## config.mk

```make
export PLATFORM = ihp-sg13g2
export DESIGN_NAME = input_debouncer
export DESIGN_NICKNAME = d
export VERILOG_FILES = /design/src/rtl/input_debouncer_pkg.sv /design/src/rtl/input_debouncer_sync_chain.sv /design/src/rtl/input_debouncer.sv
export SDC_FILE = /design/constraint.sdc
export NUM_CORES = 1
export LEC_CHECK = 0
export BUFFER_PORTS_ARGS = -buffer_cell sg13g2_buf_2
export CAP_MARGIN = 25
export CORE_MARGIN = 30
export CORE_UTILIZATION = 51
export CTS_CLUSTER_DIAMETER = 100
export DETAILED_ROUTE_END_ITERATION = 8
export HOLD_SLACK_MARGIN = 0.15
export PLACE_DENSITY = 0.79
export SLEW_MARGIN = 20
export SYNTH_ARGS = -nofsm -noshare
export SYNTH_HDL_FRONTEND = slang
export SYNTH_HIERARCHICAL = 1
export SYNTH_SLANG_ARGS = --single-unit
```

## constraint.sdc

```tcl
create_clock -name clk -period 1.11 [get_ports clk]
set_input_delay 0.222 -clock clk [delete_from_list [all_inputs] [get_ports clk]]
set_output_delay 0.222 -clock clk [all_outputs]
set_load 0.03 [all_outputs]
```

## src/rtl/input_debouncer_pkg.sv

```systemverilog
// Shared project constants for the input debouncer.
// Only the board-clock default for the stability window lives here; the FSM
// encoding stays private to the debouncer itself.
package input_debouncer_pkg;

    // Default stability window in board-clock cycles.
    localparam int DEFAULT_STABLE_CYCLES = 1000;

endpackage

```

## src/rtl/input_debouncer_sync_chain.sv

```systemverilog
// Multi-flop synchronizer for one asynchronous input bit.
// Only the last stage is exposed; earlier stages may be metastable and must
// never be read by downstream logic.
module sync_chain #(
    parameter int SYNC_STAGES = 2
) (
    input  logic clk,
    input  logic rst,
    input  logic d,
    output logic q
);

    logic [SYNC_STAGES-1:0] stage;

    // Shift the raw input through the chain; clear on synchronous reset.
    always_ff @(posedge clk) begin
        // NOTE: reset is synchronous and active-low, so it is sampled like any
        // other input inside the clocked block rather than in the sensitivity list.
        if (!rst) begin
            stage <= '0;
        end else begin
            stage <= {stage[SYNC_STAGES-2:0], d};
        end
    end

    assign q = stage[SYNC_STAGES-1];

endmodule

```

## src/rtl/input_debouncer.sv

```systemverilog
// Debounces one raw asynchronous input into a registered level, single-cycle
// rise/fall pulses and a wrapping count of accepted rising edges.
// A new level is accepted only after STABLE_CYCLES consecutive synchronized
// samples at that level; the first sample is the one that leaves the idle state.
module input_debouncer
    import input_debouncer_pkg::*;
#(
    parameter int SYNC_STAGES   = 2,
    parameter int STABLE_CYCLES = DEFAULT_STABLE_CYCLES,
    parameter int CNT_W         = 16,
    parameter int EVT_W         = 8
) (
    input  logic             clk,
    input  logic             rst,
    input  logic             din,
    output logic             dout,
    output logic             rise,
    output logic             fall,
    output logic [EVT_W-1:0] evt_cnt
);

    // Debounce FSM encoding, private to this block.
    typedef enum logic [1:0] {
        IDLE_LO = 2'b00,
        WAIT_HI = 2'b01,
        IDLE_HI = 2'b10,
        WAIT_LO = 2'b11
    } state_t;

    localparam logic [CNT_W-1:0] CNT_LAST = CNT_W'(STABLE_CYCLES - 1);
    localparam logic [CNT_W-1:0] CNT_ONE  = CNT_W'(1);
    localparam logic [EVT_W-1:0] EVT_ONE  = EVT_W'(1);

    state_t           state;
    logic [CNT_W-1:0] cnt;
    logic             s;

    sync_chain #(
        .SYNC_STAGES(SYNC_STAGES)
    ) u_sync (
        .clk(clk),
        .rst(rst),
        .d  (din),
        .q  (s)
    );

    // Debounce FSM with registered level, edge pulses and event counter.
    always_ff @(posedge clk) begin
        if (!rst) begin
            state   <= IDLE_LO;
            cnt     <= '0;
            dout    <= 1'b0;
            rise    <= 1'b0;
            fall    <= 1'b0;
            evt_cnt <= '0;
        end else begin
            // NOTE: pulses default low here and are overridden below by the
            // later non-blocking assignment, so each lasts exactly one cycle.
            rise <= 1'b0;
            fall <= 1'b0;
            case (state)
                IDLE_LO: begin
                    if (s) begin
                        state <= WAIT_HI;
                        cnt   <= CNT_ONE;
                    end else begin
                        cnt <= '0;
                    end
                end
                WAIT_HI: begin
                    if (!s) begin
                        state <= IDLE_LO;
                        cnt   <= '0;
                    end else if (cnt == CNT_LAST) begin
                        state   <= IDLE_HI;
                        cnt     <= '0;
                        dout    <= 1'b1;
                        rise    <= 1'b1;
                        evt_cnt <= evt_cnt + EVT_ONE;
                    end else begin
                        cnt <= cnt + CNT_ONE;
                    end
                end
                IDLE_HI: begin
                    if (!s) begin
                        state <= WAIT_LO;
                        cnt   <= CNT_ONE;
                    end else begin
                        cnt <= '0;
                    end
                end
                WAIT_LO: begin
                    if (s) begin
                        state <= IDLE_HI;
                        cnt   <= '0;
                    end else if (cnt == CNT_LAST) begin
                        state <= IDLE_LO;
                        cnt   <= '0;
                        dout  <= 1'b0;
                        fall  <= 1'b1;
                    end else begin
                        cnt <= cnt + CNT_ONE;
                    end
                end
                default: begin
                    state <= IDLE_LO;
                    cnt   <= '0;
                end
            endcase
        end
    end

endmodule

```

=== Yosys cells after proc, flatten, opt, wreduce, memory -nomap -nowiden ===
Index checks and enable logic that the tools add are counted.
W data, S select, Z words.

* Equality and inequality tests: 12
* Bitwise logic cells: 2
* Reduce and logical (&&, ||, !) cells: 7
* Mux-type cells: 19
* Add/subtract/negate cells: 2

{| class="wikitable"
|+ Operator list
! cell !! number
|-
| $pmux W16 S4 || 1
|-
| $mux W16 || 3
|-
| $add A16 B1 Y16 const B || 1
|-
| $eq A16 B10 Y1 const B || 1
|-
| $mux W2 || 6
|-
| $add A8 B1 Y8 const B || 1
|-
| $ne A2 B2 Y1 const B || 4
|-
| $pmux W2 S4 || 1
|-
| $mux W1 || 7
|-
| $reduce_and A3 Y1 || 2
|-
| $reduce_and A5 Y1 || 1
|-
| $eq A2 B2 Y1 const B || 2
|-
| $ne A2 B1 Y1 const B || 2
|-
| $reduce_and A4 Y1 || 1
|-
| $ne A3 B2 Y1 const B || 1
|-
| $ne A3 B3 Y1 const B || 1
|-
| $reduce_or A3 Y1 || 1
|-
| $eq A2 B1 Y1 const B || 1
|-
| $logic_not A2 Y1 || 1
|-
| $not A1 Y1 || 2
|-
| $pmux W1 S2 || 1
|-
| $reduce_bool A2 Y1 || 1
|}

* Flip-flop bits (word level): 31
* Word-level logic and storage cells: 49
* Output and inout port bits: 11

=== Depth between registers and ports, before layout ===
Gate-level depths: netlist of the first run.

* Depth after elaboration: 4
* Gate-level depth with buffers: 5

=== Hierarchy ===
Netlist of the first run, hierarchy kept.

{| class="wikitable"
|+ By module, submodules not included
! module !! sequential area each (um^2) !! cells an instance !! area each (um^2) !! instances
|-
| input_debouncer || 1,420.7 || 169 || 2,926.6 || 1
|-
| sync_chain || 98.0 || 5 || 123.4 || 1
|}

=== Least setup slack after synthesis of the first run ===
OpenSTA, ideal clock, no wires.

* Kind: reg2reg
* Start: reg cnt[10]
* End: reg evt_cnt[5]
* Period minus slack after synthesis: 1.095 ns
* Data required time: 0.988 ns
* Data arrival time: 0.973 ns
* Buffers on the path: 1
* Setup slack: 0.015 ns
* Stages on the path, launching flop included: 6
* Cells stage by stage: dfrbpq_1 nor4_2 nand4_1 buf_4 nor4_2 mux2_1

* Longest elaborated chain between the ends: 2

{| class="wikitable"
|+ RTL lines
! element !! line !! RTL
|-
| start, declared || input_debouncer.sv:35 || <nowiki>logic [CNT_W-1:0] cnt;</nowiki>
|-
| start signal, assigned || input_debouncer.sv:81 || <nowiki>cnt <= cnt + CNT_ONE;</nowiki>
|-
| start signal, assigned || input_debouncer.sv:102 || <nowiki>cnt <= cnt + CNT_ONE;</nowiki>
|-
| $eq A16 B10 Y1 || input_debouncer.sv:74 || <nowiki>end else if (cnt == CNT_LAST) begin</nowiki>
|-
| $reduce_and A3 Y1 (no line) || n/a ||
|-
| end signal, assigned || input_debouncer.sv:79 || <nowiki>evt_cnt <= evt_cnt + EVT_ONE;</nowiki>
|-
| end, declared || input_debouncer.sv:19 || <nowiki>output logic [EVT_W-1:0] evt_cnt</nowiki>
|}

No other way between the ends.
A chain may end at the register's enable or synchronous reset.

=== Worst setup path in the final report of the first run ===
* Start: reg cnt[4]
* End: reg evt_cnt[5]

Same word-level chain as after synthesis.

==> impl_metrics.json, run 1 <==
{
  "clock_latency_ns": 0.22,
  "cp_common_cell": "nor4_2",
  "ys_seq_area_share_pct": 49.8,
  "antenna_found_initial": 0,
  "place_area_um2": 3570,
  "nets": 263,
  "firstDrtPassIters": 4,
  "fin_ws_ns": 0.0206,
  "gr-total-overflow": 0,
  "wl_mm": 4.88,
  "drv_fanout": 0,
  "end_kind": "flip-flop",
  "hold_path.startpoint": "rst",
  "io_pins": 14,
  "start_util_pct": 52.5,
  "cts_buffers": 9,
  "taps": 0,
  "numPortBuffers": 13,
  "place_inst": 241,
  "required_ns": 1.21,
  "r2r_end": "evt_cnt[5]$_SDFFE_PN0P_",
  "drt-initial-drc-count": 73,
  "cp_cell_sequence": "nor4_2, nand4_1, buf_4, buf_1, nor4_2, mux2_1",
  "htreeDepth": 3,
  "holdPathEnd": "u_sync/stage[1]$_SDFF_PN0_",
  "synth_cells": 174,
  "crit_slowest_cell": "dfrbpq_2",
  "fin_crit_ns": 1.09,
  "ff2ff_path_depth": 6,
  "yosys_warnings": 4,
  "synth_area_um2": 3050,
  "min_path_cells": 2,
  "grt_pass1_vias": 1362,
  "period_share_pct": 98.1,
  "ys_types": 26,
  "rsz0062_at_grt": "yes",
  "path_buf_inv": 2,
  "postLayoutCellArea_um2": 3850,
  "cts.sinks": 31,
  "tightest_slew_ns": 0.203,
  "die_h_um": 137,
  "worstReg2RegStart": "cnt[4]$_SDFF_PN0_",
  "die_w_um": 137,
  "worst-path-max-fanout": 8,
  "std_cell_rows": 20,
  "relSlewSlack_pct": 91.9,
  "drive_gt1_share_pct": 18.9,
  "syn_area_per_cell_um2": 17.5,
  "cts_tree": "done",
  "min-delay-path-class": "primary input to flip-flop",
  "cp_top_family": "simple AND/OR/NAND/NOR gates",
  "grt_max_degree": 9,
  "wirelength_metal2_mm": 2.84,
  "fin_total_pwr_mw": 2.12,
  "slowest_delay_ns": 0.19,
  "area_delta_synth_final_pct": 26.4,
  "crit_path_start_kind": "flip-flop",
  "final_hold_viol_count": 0,
  "reg2reg_slack_ns": 0.02,
  "drc_errors": 0,
  "cp.arrival_ns": 1.19,
  "antenna_cells": 0,
  "dieArea_um2": 18900,
  "finalSetupViolCount": 0,
  "clkSlewWorstSetupHoldPaths_ns": 0.04,
  "grtUsageTotal_pct": 3.64,
  "clk_path_buf_depth": 2,
  "viasPerCell": 5.15,
  "status": "complete, no violations",
  "wl_metal3_mm": 2.01,
  "place_ws_ns": -0.0205,
  "coreArea_um2": 5810,
  "clockRootBuffer": "buf_4",
  "drv_cap": 0,
  "gp_congestion": 0.469,
  "ys_seq_elements": 31,
  "setup_tns_ns": 0,
  "timing.fmax_ghz": 0.918,
  "place_hpwl_mm": 3.68,
  "ir_drop_v": 0.00694,
  "worst_clock_skew_ns": 0.00629,
  "powerDensity_nw_per_um2": 550,
  "fin_cells": 259,
  "final_antenna_net_count": 0,
  "num_vias": 1333,
  "dr_wl_metal4_um": 35,
  "grt_pass1_wl_mm": 7.78,
  "leakage_nw": 142,
  "drv_slew": 0,
  "wl_per_cell_um": 18.8,
  "path_class": "flip-flop to flip-flop"
}
## logic make-up after synthesis
family,count (synthesis),synth area share [%]
flip-flops,31,49.8
XOR/XNOR,12,5.71
other,2,0.476
AO/OA/AOI/OAI,5,1.49
buffers and inverters,13,3.21
multiplexers,11,6.60
AND/OR/NAND/NOR,100,32.7
## per-stage QoR
| stage | hold slack (ns) | utilization [%] |
|---|---|---|
| floorplan | 0.249 | - |
| global placement | 0.261 | 61.5 |
| detailed placement | 0.262 | 61.5 |
| CTS | 0.199 | 64.5 |
| global route | 0.190 | 66.4 |
| finish | 0.202 | 66.4 |
## power breakdown
part | switching, mW | internal (mW)
clock | 0.259 | 0.298
combinational | 0.0268 | 0.0150
sequential | 0.00306 | 1.52
## cell usage after synthesis
cell type / n / share of area, %
dfrbpq_1: 31 / 50
nor2_1: 18 / 4.3
and2_1: 16 / 4.8
nand2_1: 13 / 3.1
mux2_1: 10 / 5.9
nand4_1: 10 / 3.6
nor2b_1: 9 / 2.7
nand3_1: 8 / 2.4
xnor2_1: 8 / 3.8
inv_1: 6 / 1.1
nor4_2: 6 / 4.3
buf_1: 5 / 1.2
nor3_1: 4 / 1.2
nor4_1: 4 / 1.4
or4_1: 4 / 1.9
xor2_1: 4 / 1.9
and3_1: 3 / 1.2
o21ai_1: 3 / 0.89
a21oi_1: 2 / 0.59
buf_4: 2 / 0.95
nand2b_1: 2 / 0.59
tiehi: 2 / 0.48
and3_2: 1 / 0.42
and4_1: 1 / 0.48
mux2_2: 1 / 0.65
nand3b_1: 1 / 0.42
## cell type report
type                       count  area (µm²)
inverter                       6        32.7
timing repair buffer          53         481
fill                         288        1950
sequential                    31        1530
clock inverter                 1        5.44
clock buffer                   9         131
tie                           31         225
multi-input combinational    128        1450
## worst reg2reg max path, delay by kind of cell (launching register included)
family                 cells  stage delay [ns]
AND/OR/NAND/NOR            3             0.39
multiplexers               1             0.18
flip-flops                 1             0.19
buffers and inverters      2             0.21
## cell usage in the layout, fill, tap and decap left out, types with 2 or more instances in the layout
| cell type | Yosys | layout |
|---|---|---|
| a21oi_1 | 2 | 2 |
| and2_1 | 16 | 16 |
| xor2_1 | 4 | 4 |
| nand2_1 | 13 | 13 |
| inv_1 | 6 | 7 |
| tiehi | 2 | 31 |
| mux2_1 | 10 | 10 |
| xnor2_1 | 8 | 8 |
| dfrbpq_1 | 31 | 26 |
| o21ai_1 | 3 | 3 |
| nand2b_1 | 2 | 2 |
| nor4_1 | 4 | 2 |
| or4_1 | 4 | 4 |
| nand3_1 | 8 | 8 |
| nor2_1 | 18 | 17 |
| buf_8 | 0 | 2 |
| buf_4 | 2 | 12 |
| nor2b_1 | 9 | 9 |
| buf_2 | 0 | 18 |
| nor4_2 | 6 | 8 |
| dfrbpq_2 | 0 | 5 |
| nand4_1 | 10 | 10 |
| nor3_1 | 4 | 3 |
| and3_1 | 3 | 3 |
| buf_1 | 5 | 29 |
## routing by layer
layer / share of wire [%] / vias to the layer above / track usage, %
Metal1: - / 768 / -
Metal2: 58 / 549 / 9.36
Metal3: 41 / 16 / 5.62
Metal4: 0.72 / 0 / 0
Metal5: 0 / - / 0
## flip-flops by register name (all words and copies together) (netlist names)
signal and cells:
cnt 16, evt_cnt 8, state 2, u_sync/stage 2, dout 1, fall 1, rise 1
## worst max path at each step
stage                             startpoint                 endpoint  slack, ns  depth (start not counted)
final                      cnt[4]$_SDFF_PN0_  evt_cnt[5]$_SDFFE_PN0P_       0.02                          6
after CTS                  cnt[6]$_SDFF_PN0_  evt_cnt[2]$_SDFFE_PN0P_      0.002                          6
after global placement     cnt[0]$_SDFF_PN0_  evt_cnt[7]$_SDFFE_PN0P_       0.02                          5
after detailed placement   cnt[4]$_SDFF_PN0_  evt_cnt[7]$_SDFFE_PN0P_      -0.02                          5
after floorplan           cnt[10]$_SDFF_PN0_  evt_cnt[5]$_SDFFE_PN0P_       0.02                          5
after global routing       cnt[4]$_SDFF_PN0_        cnt[3]$_SDFF_PN0_      -0.06                          7
## timing repair
| action | in CTS | in global routing |
|---|---|---|
| setup buffers | 1 | 6 |
| gates resized for setup | 5 | 13 |
| hold buffers | 1 | 0 |
| endpoints found under the hold margin | 1 | 0 |
| pin swaps | 2 | 9 |
| gates cloned | 0 | 0 |
| setup endpoints to repair | 9 | 22 |
(Power assumes the default switching activity.)
==> run 2, diff against run 1 <==
- SETUP_SLACK_MARGIN: default -> 0.2
==> run 2 against run 1 <==
Clock power up 10%. Register-to-register slack about the same. Maximum frequency down 0.66%. Clock-buffer cell count up 4. Clock skew up 0.0028 ns. Routed wire length up 17%. Sequential power about the same. Global-route usage up 0.48 points. Utilization up 5.7 points. First-iteration DRC count down 1.4%. Cell count up 10%.
==> impl_metrics.json, run 2 (synthesis gave the netlist of run 1 again) <==
{
  "timing.fmax_ghz": 0.912,
  "area_delta_synth_final_pct": 37.1,
  "relSlewSlack_pct": 92.2,
  "htreeDepth": 3,
  "cp.arrival_ns": 1.19,
  "ir_drop_v": 0.00486,
  "period_share_pct": 98.8,
  "drv_slew": 0,
  "drive_gt1_share_pct": 30.5,
  "grt_pass1_vias": 1514,
  "place_hpwl_mm": 3.60,
  "fin_util_pct": 72.0,
  "final_cell_mix": "47 x buf_1, 31 x tiehi, 24 x buf_2",
  "setup_tns_ns": 0,
  "rsz0062_at_grt": "yes",
  "cts_buffers": 9,
  "die_h_um": 137,
  "numPortBuffers": 13,
  "powerDensity_nw_per_um2": 523,
  "grt_max_degree": 9,
  "taps": 0,
  "path_class": "flip-flop to flip-flop",
  "leakage_nw": 127,
  "dieArea_um2": 18900,
  "clk_path_buf_depth": 2,
  "clkSlewWorstSetupHoldPaths_ns": 0.04,
  "worst-path-max-fanout": 4,
  "holdPathEnd": "u_sync/stage[1]$_SDFF_PN0_",
  "fin_crit_ns": 1.10,
  "ff2ff_path_depth": 5,
  "io_pins": 14,
  "viasPerCell": 5.43,
  "coreArea_um2": 5810,
  "fillers": 259,
  "grtUsageTotal_pct": 4.11,
  "reg2reg_slack_ns": 0.01,
  "die_w_um": 137,
  "drt-initial-drc-count": 72,
  "min-delay-path-class": "flip-flop to flip-flop",
  "std_cell_rows": 20,
  "largest_register": "cnt",
  "end_kind": "flip-flop",
  "largest_reg_flops": 16,
  "wl_mm": 5.69,
  "start_util_pct": 52.5,
  "finalSetupViolCount": 0,
  "drv_fanout": 0,
  "firstDrtPassIters": 4,
  "final_hold_viol_count": 0,
  "layout_commonest_cell": "buf_1",
  "num_vias": 1547,
  "clock_latency_ns": 0.23,
  "worst_clock_skew_ns": 0.00909,
  "tightest_slew_ns": 0.195,
  "r2r_end": "cnt[15]$_SDFF_PN0_",
  "min_path_cells": 1,
  "top_regs": "cnt (16), evt_cnt (8)",
  "worstReg2RegStart": "cnt[11]$_SDFF_PN0_",
  "clockRootBuffer": "buf_4",
  "cts.sinks": 31,
  "drc_errors": 0,
  "crit_path_start_kind": "flip-flop",
  "status": "complete, no violations",
  "hold_path.startpoint": "u_sync/stage[0]$_SDFF_PN0_",
  "grt_pass1_wl_mm": 8.84,
  "gp_congestion": 0.491,
  "nets": 285,
  "antenna_found_initial": 0,
  "wl_per_cell_um": 20.0,
  "drv_cap": 0,
  "cts_tree": "done",
  "antenna_cells": 0,
  "final_antenna_net_count": 0,
  "gr-total-overflow": 0,
  "postLayoutCellArea_um2": 4180,
  "place_area_um2": 3600,
  "required_ns": 1.21
}
run 2: cell types whose count changed in the layout (fill, tap and decap cells not counted), moves of 6 or more:
cell	previous run	this run
dfrbpq_1	26	12
nor2_1	17	7
dfrbpq_2	5	19
buf_2	18	24
buf_1	29	47
nor2_2	1	11
run 2: per-stage QoR:
stage / power [mW] / std cells / setup WS [ns] / hold slack [ns]
after floorplan: 1.57 / 203 / 0.0596 / 0.249
after CTS: 2.19 / 278 / 0.0178 / 0.159
final: 2.19 / 285 / 0.0133 / 0.275
after global placement: 1.57 / 237 / 0.0377 / 0.251
after detailed placement: 1.58 / 237 / 0.0295 / 0.259
after global routing: 2.26 / 285 / -0.0455 / 0.286
run 2: repair_timing:
item                                    CTS  global route
gates resized for setup                  22            15
hold buffers                              0             1
endpoints found under the setup margin   27            29
hold endpoints to repair                  0             1
setup buffers                            27             6
pin swaps                                15            12
run 2: layer usage:
layer | share of wire (%) | track usage (%) | routed length, µm | up-vias
Metal5 | 0 | 0 | 0 | -
Metal4 | 3.7 | 0.142 | 209 | 0
Metal3 | 40 | 5.99 | 2250 | 52
Metal2 | 57 | 10.9 | 3230 | 686
Metal1 | - | - | - | 809
run 2: critical path, cell delays in order, from the launching register on:
cell	delay, ns
dfrbpq_2	0.20
buf_1	0.10
nand4_1	0.12
or4_1	0.28
or4_1	0.22
o21ai_1	0.04
run 2: worst max-delay path by stage:
stage | startpoint | endpoint | depth (start not counted)
final | cnt[11]$_SDFF_PN0_ | cnt[15]$_SDFF_PN0_ | 5
after global routing | cnt[10]$_SDFF_PN0_ | cnt[6]$_SDFF_PN0_ | 7
after detailed placement | state[1]$_SDFFE_PN0P_ | cnt[7]$_SDFF_PN0_ | 4
after global placement | cnt[0]$_SDFF_PN0_ | evt_cnt[0]$_SDFFE_PN0P_ | 6
after floorplan | cnt[1]$_SDFF_PN0_ | evt_cnt[4]$_SDFFE_PN0P_ | 5
after CTS | cnt[11]$_SDFF_PN0_ | evt_cnt[6]$_SDFFE_PN0P_ | 6
run 2: final cells by class:
type                       count  area (µm²)  area share [%]
timing repair buffer          75         693            16.6
inverter                       6        32.7           0.781
tie                           31         225            5.38
multi-input combinational    128        1510            36.2
sequential                    31        1550            37.1
clock buffer                  13         160            3.82
clock inverter                 1        5.44           0.130
run 2: where the power goes:
group          internal (mW)  switching [mW]
combinational         0.0179          0.0317
sequential              1.52         0.00313
clock                  0.339           0.277
==> run 3, diff against run 2 <==
- BUFFER_PORTS_ARGS: -buffer_cell sg13g2_buf_2 -> -buffer_cell sg13g2_buf_4
- CORE_UTILIZATION: 51 -> 38
- PLACE_DENSITY: 0.79 -> 0.63
- clock period: 1.11 -> 1 ns (I/O delays scaled with it)
==> run 3 against run 2 <==
The run now ends with negative setup slack unresolved. Total power up 12%. Sequential share of layout area is 1.6 points lower. Non-clock buffer count is 10 higher. Clock skew decreased by 0.0045 ns.
==> impl_metrics.json, run 3 (synthesis gave the netlist of run 1 again) <==
{
  "status": "finished with violations",
  "violations": "negative setup slack",
  "r2r_end": "evt_cnt[7]$_SDFFE_PN0P_",
  "fin_cells": 296,
  "top_regs": "cnt (16), evt_cnt (8)",
  "period_share_pct": 107,
  "drt-initial-drc-count": 82,
  "drv_fanout": 0,
  "reg2reg_slack_ns": -0.07,
  "min_path_cells": 4,
  "cts_buffers": 9,
  "gr-total-overflow": 0,
  "end_kind": "flip-flop",
  "path_class": "flip-flop to flip-flop",
  "drv_slew": 0,
  "tightest_slew_ns": 0.163,
  "place_hpwl_mm": 3.80,
  "grtUsagemetal2_pct": 9.44,
  "antenna_found_initial": 0,
  "use_metal4_pct": 0,
  "num_vias": 1455,
  "die_h_um": 150,
  "fin_util_pct": 56.4,
  "required_ns": 1.11,
  "place_inst": 258,
  "cts.sinks": 31,
  "numPortBuffers": 13,
  "cp.arrival_ns": 1.18,
  "crit_slowest_cell": "dfrbpq_2",
  "gp_congestion": 0.461,
  "cts_tree": "done",
  "area_delta_synth_final_pct": 43.5,
  "fin_hold_ws_ns": 0.238,
  "largest_register": "cnt",
  "finalSetupViolCount": 20,
  "clockRootBuffer": "buf_4",
  "min-delay-path-class": "primary input to flip-flop",
  "largest_reg_flops": 16,
  "antenna_cells": 0,
  "die_w_um": 150,
  "final_cell_mix": "56 x buf_1, 31 x tiehi, 25 x buf_4",
  "wl_per_cell_um": 18.0,
  "start_util_pct": 39.3,
  "grt_use_metal3_pct": 4.85,
  "fin_ws_ns": -0.0729,
  "crit_path_start_kind": "flip-flop",
  "std_cell_rows": 23,
  "grtUsageTotal_pct": 3.44,
  "worst-path-max-fanout": 8,
  "powerDensity_nw_per_um2": 559,
  "postLayoutCellArea_um2": 4380,
  "relSlewSlack_pct": 93.5,
  "clkSlewWorstSetupHoldPaths_ns": 0.04,
  "io_pins": 14,
  "viasPerCell": 4.92,
  "rsz0062_at_grt": "yes",
  "final_antenna_net_count": 0,
  "htreeDepth": 3,
  "cp_cell_sequence": "and3_2, nand4_1, buf_4, buf_1, nor4_2, mux2_1",
  "hold_path.startpoint": "rst",
  "ir_drop_v": 0.00396,
  "leakage_nw": 235,
  "clk_path_buf_depth": 2,
  "grt_max_degree": 9,
  "wl_mm": 5.33,
  "worst_clock_skew_ns": 0.00455,
  "worstReg2RegStart": "cnt[0]$_SDFF_PN0_",
  "drv_cap": 0,
  "layout_commonest_cell": "buf_1",
  "drc_errors": 0,
  "slowest_delay_ns": 0.20,
  "coreArea_um2": 7760,
  "clock_latency_ns": 0.22,
  "grt_pass1_vias": 1471,
  "fin_crit_ns": 1.07,
  "timing.fmax_ghz": 0.932,
  "dieArea_um2": 22400,
  "grt-busiest-layer": "Metal2",
  "taps": 0,
  "nets": 295,
  "grt_pass1_wl_mm": 8.52,
  "final_hold_viol_count": 0,
  "firstDrtPassIters": 4,
  "drive_gt1_share_pct": 30.4,
  "place_area_um2": 3860,
  "ff2ff_path_depth": 6,
  "holdPathEnd": "cnt[11]$_SDFF_PN0_"
}
[run 3: cell types whose count changed in the layout (fill, tap and decap cells not counted), moves of 2 or more]
cell      delta
buf_2       -14
buf_8        +2
dfrbpq_1     -2
buf_4       +14
dfrbpq_2     +2
buf_1        +9
[run 3: worst max-delay path: cells and delay by family (launching register included)]
family | cells | cell delay [ns]
muxes | 1 | 0.18
and+or+nand+nor | 3 | 0.36
buffers and inverters | 2 | 0.21
DFF | 1 | 0.20
[run 3: how the worst max path moves through the flow]
stage | start | end | slack, ns
5_1_grt | cnt[4]$_SDFF_PN0_ | cnt[9]$_SDFF_PN0_ | -0.14
3_3_place_gp | cnt[1]$_SDFF_PN0_ | evt_cnt[1]$_SDFFE_PN0P_ | -0.08
3_5_place_dp | cnt[12]$_SDFF_PN0_ | evt_cnt[1]$_SDFFE_PN0P_ | -0.08
2_1_floorplan | cnt[1]$_SDFF_PN0_ | evt_cnt[4]$_SDFFE_PN0P_ | -0.05
4_1_cts | cnt[12]$_SDFF_PN0_ | evt_cnt[1]$_SDFFE_PN0P_ | -0.07
6_report | cnt[0]$_SDFF_PN0_ | evt_cnt[7]$_SDFFE_PN0P_ | -0.07
[run 3: cell type report]
| type | count | area (µm²) |
|---|---|---|
| tie cells | 31 | 225 |
| clock buffers | 14 | 167 |
| inverters | 6 | 32.7 |
| repair buffers | 85 | 875 |
| flip-flops and latches | 31 | 1560 |
| multi-input cells | 128 | 1520 |
| clock inverters | 1 | 5.44 |
| fillers | 442 | 3390 |
[run 3: routing by layer]
metal | vias to the layer above | wire (µm)
Metal1 | 833 | -
Metal2 | 596 | 3130
Metal3 | 26 | 2070
Metal4 | 0 | 127
Metal5 | - | 0
[run 3: stage by stage]
step,worst slack (ns),setup TNS (ns),total power [mW]
finish,-0.0729,-0.770,2.45
global route,-0.141,-2.30,2.52
CTS,-0.0700,-0.844,2.46
detailed placement,-0.0771,-0.512,1.76
global placement,-0.0829,-0.519,1.76
floorplan,-0.0504,-0.383,1.74
[run 3: repair_timing]
action | 4_1_cts | 5_1_grt
gates resized for setup | 24 | 9
setup endpoints to repair | 31 | 33
cloned | 0 | 0
endpoints found under the hold margin | 1 | 0
hold buffers | 1 | 0
setup buffers | 18 | 4
pin swaps | 17 | 6
[run 3: where the power goes]
part           switching (mW)  internal [mW]
sequential            0.00270           1.69
combinational          0.0350         0.0251
clock                   0.310          0.388
total                   0.347           2.10
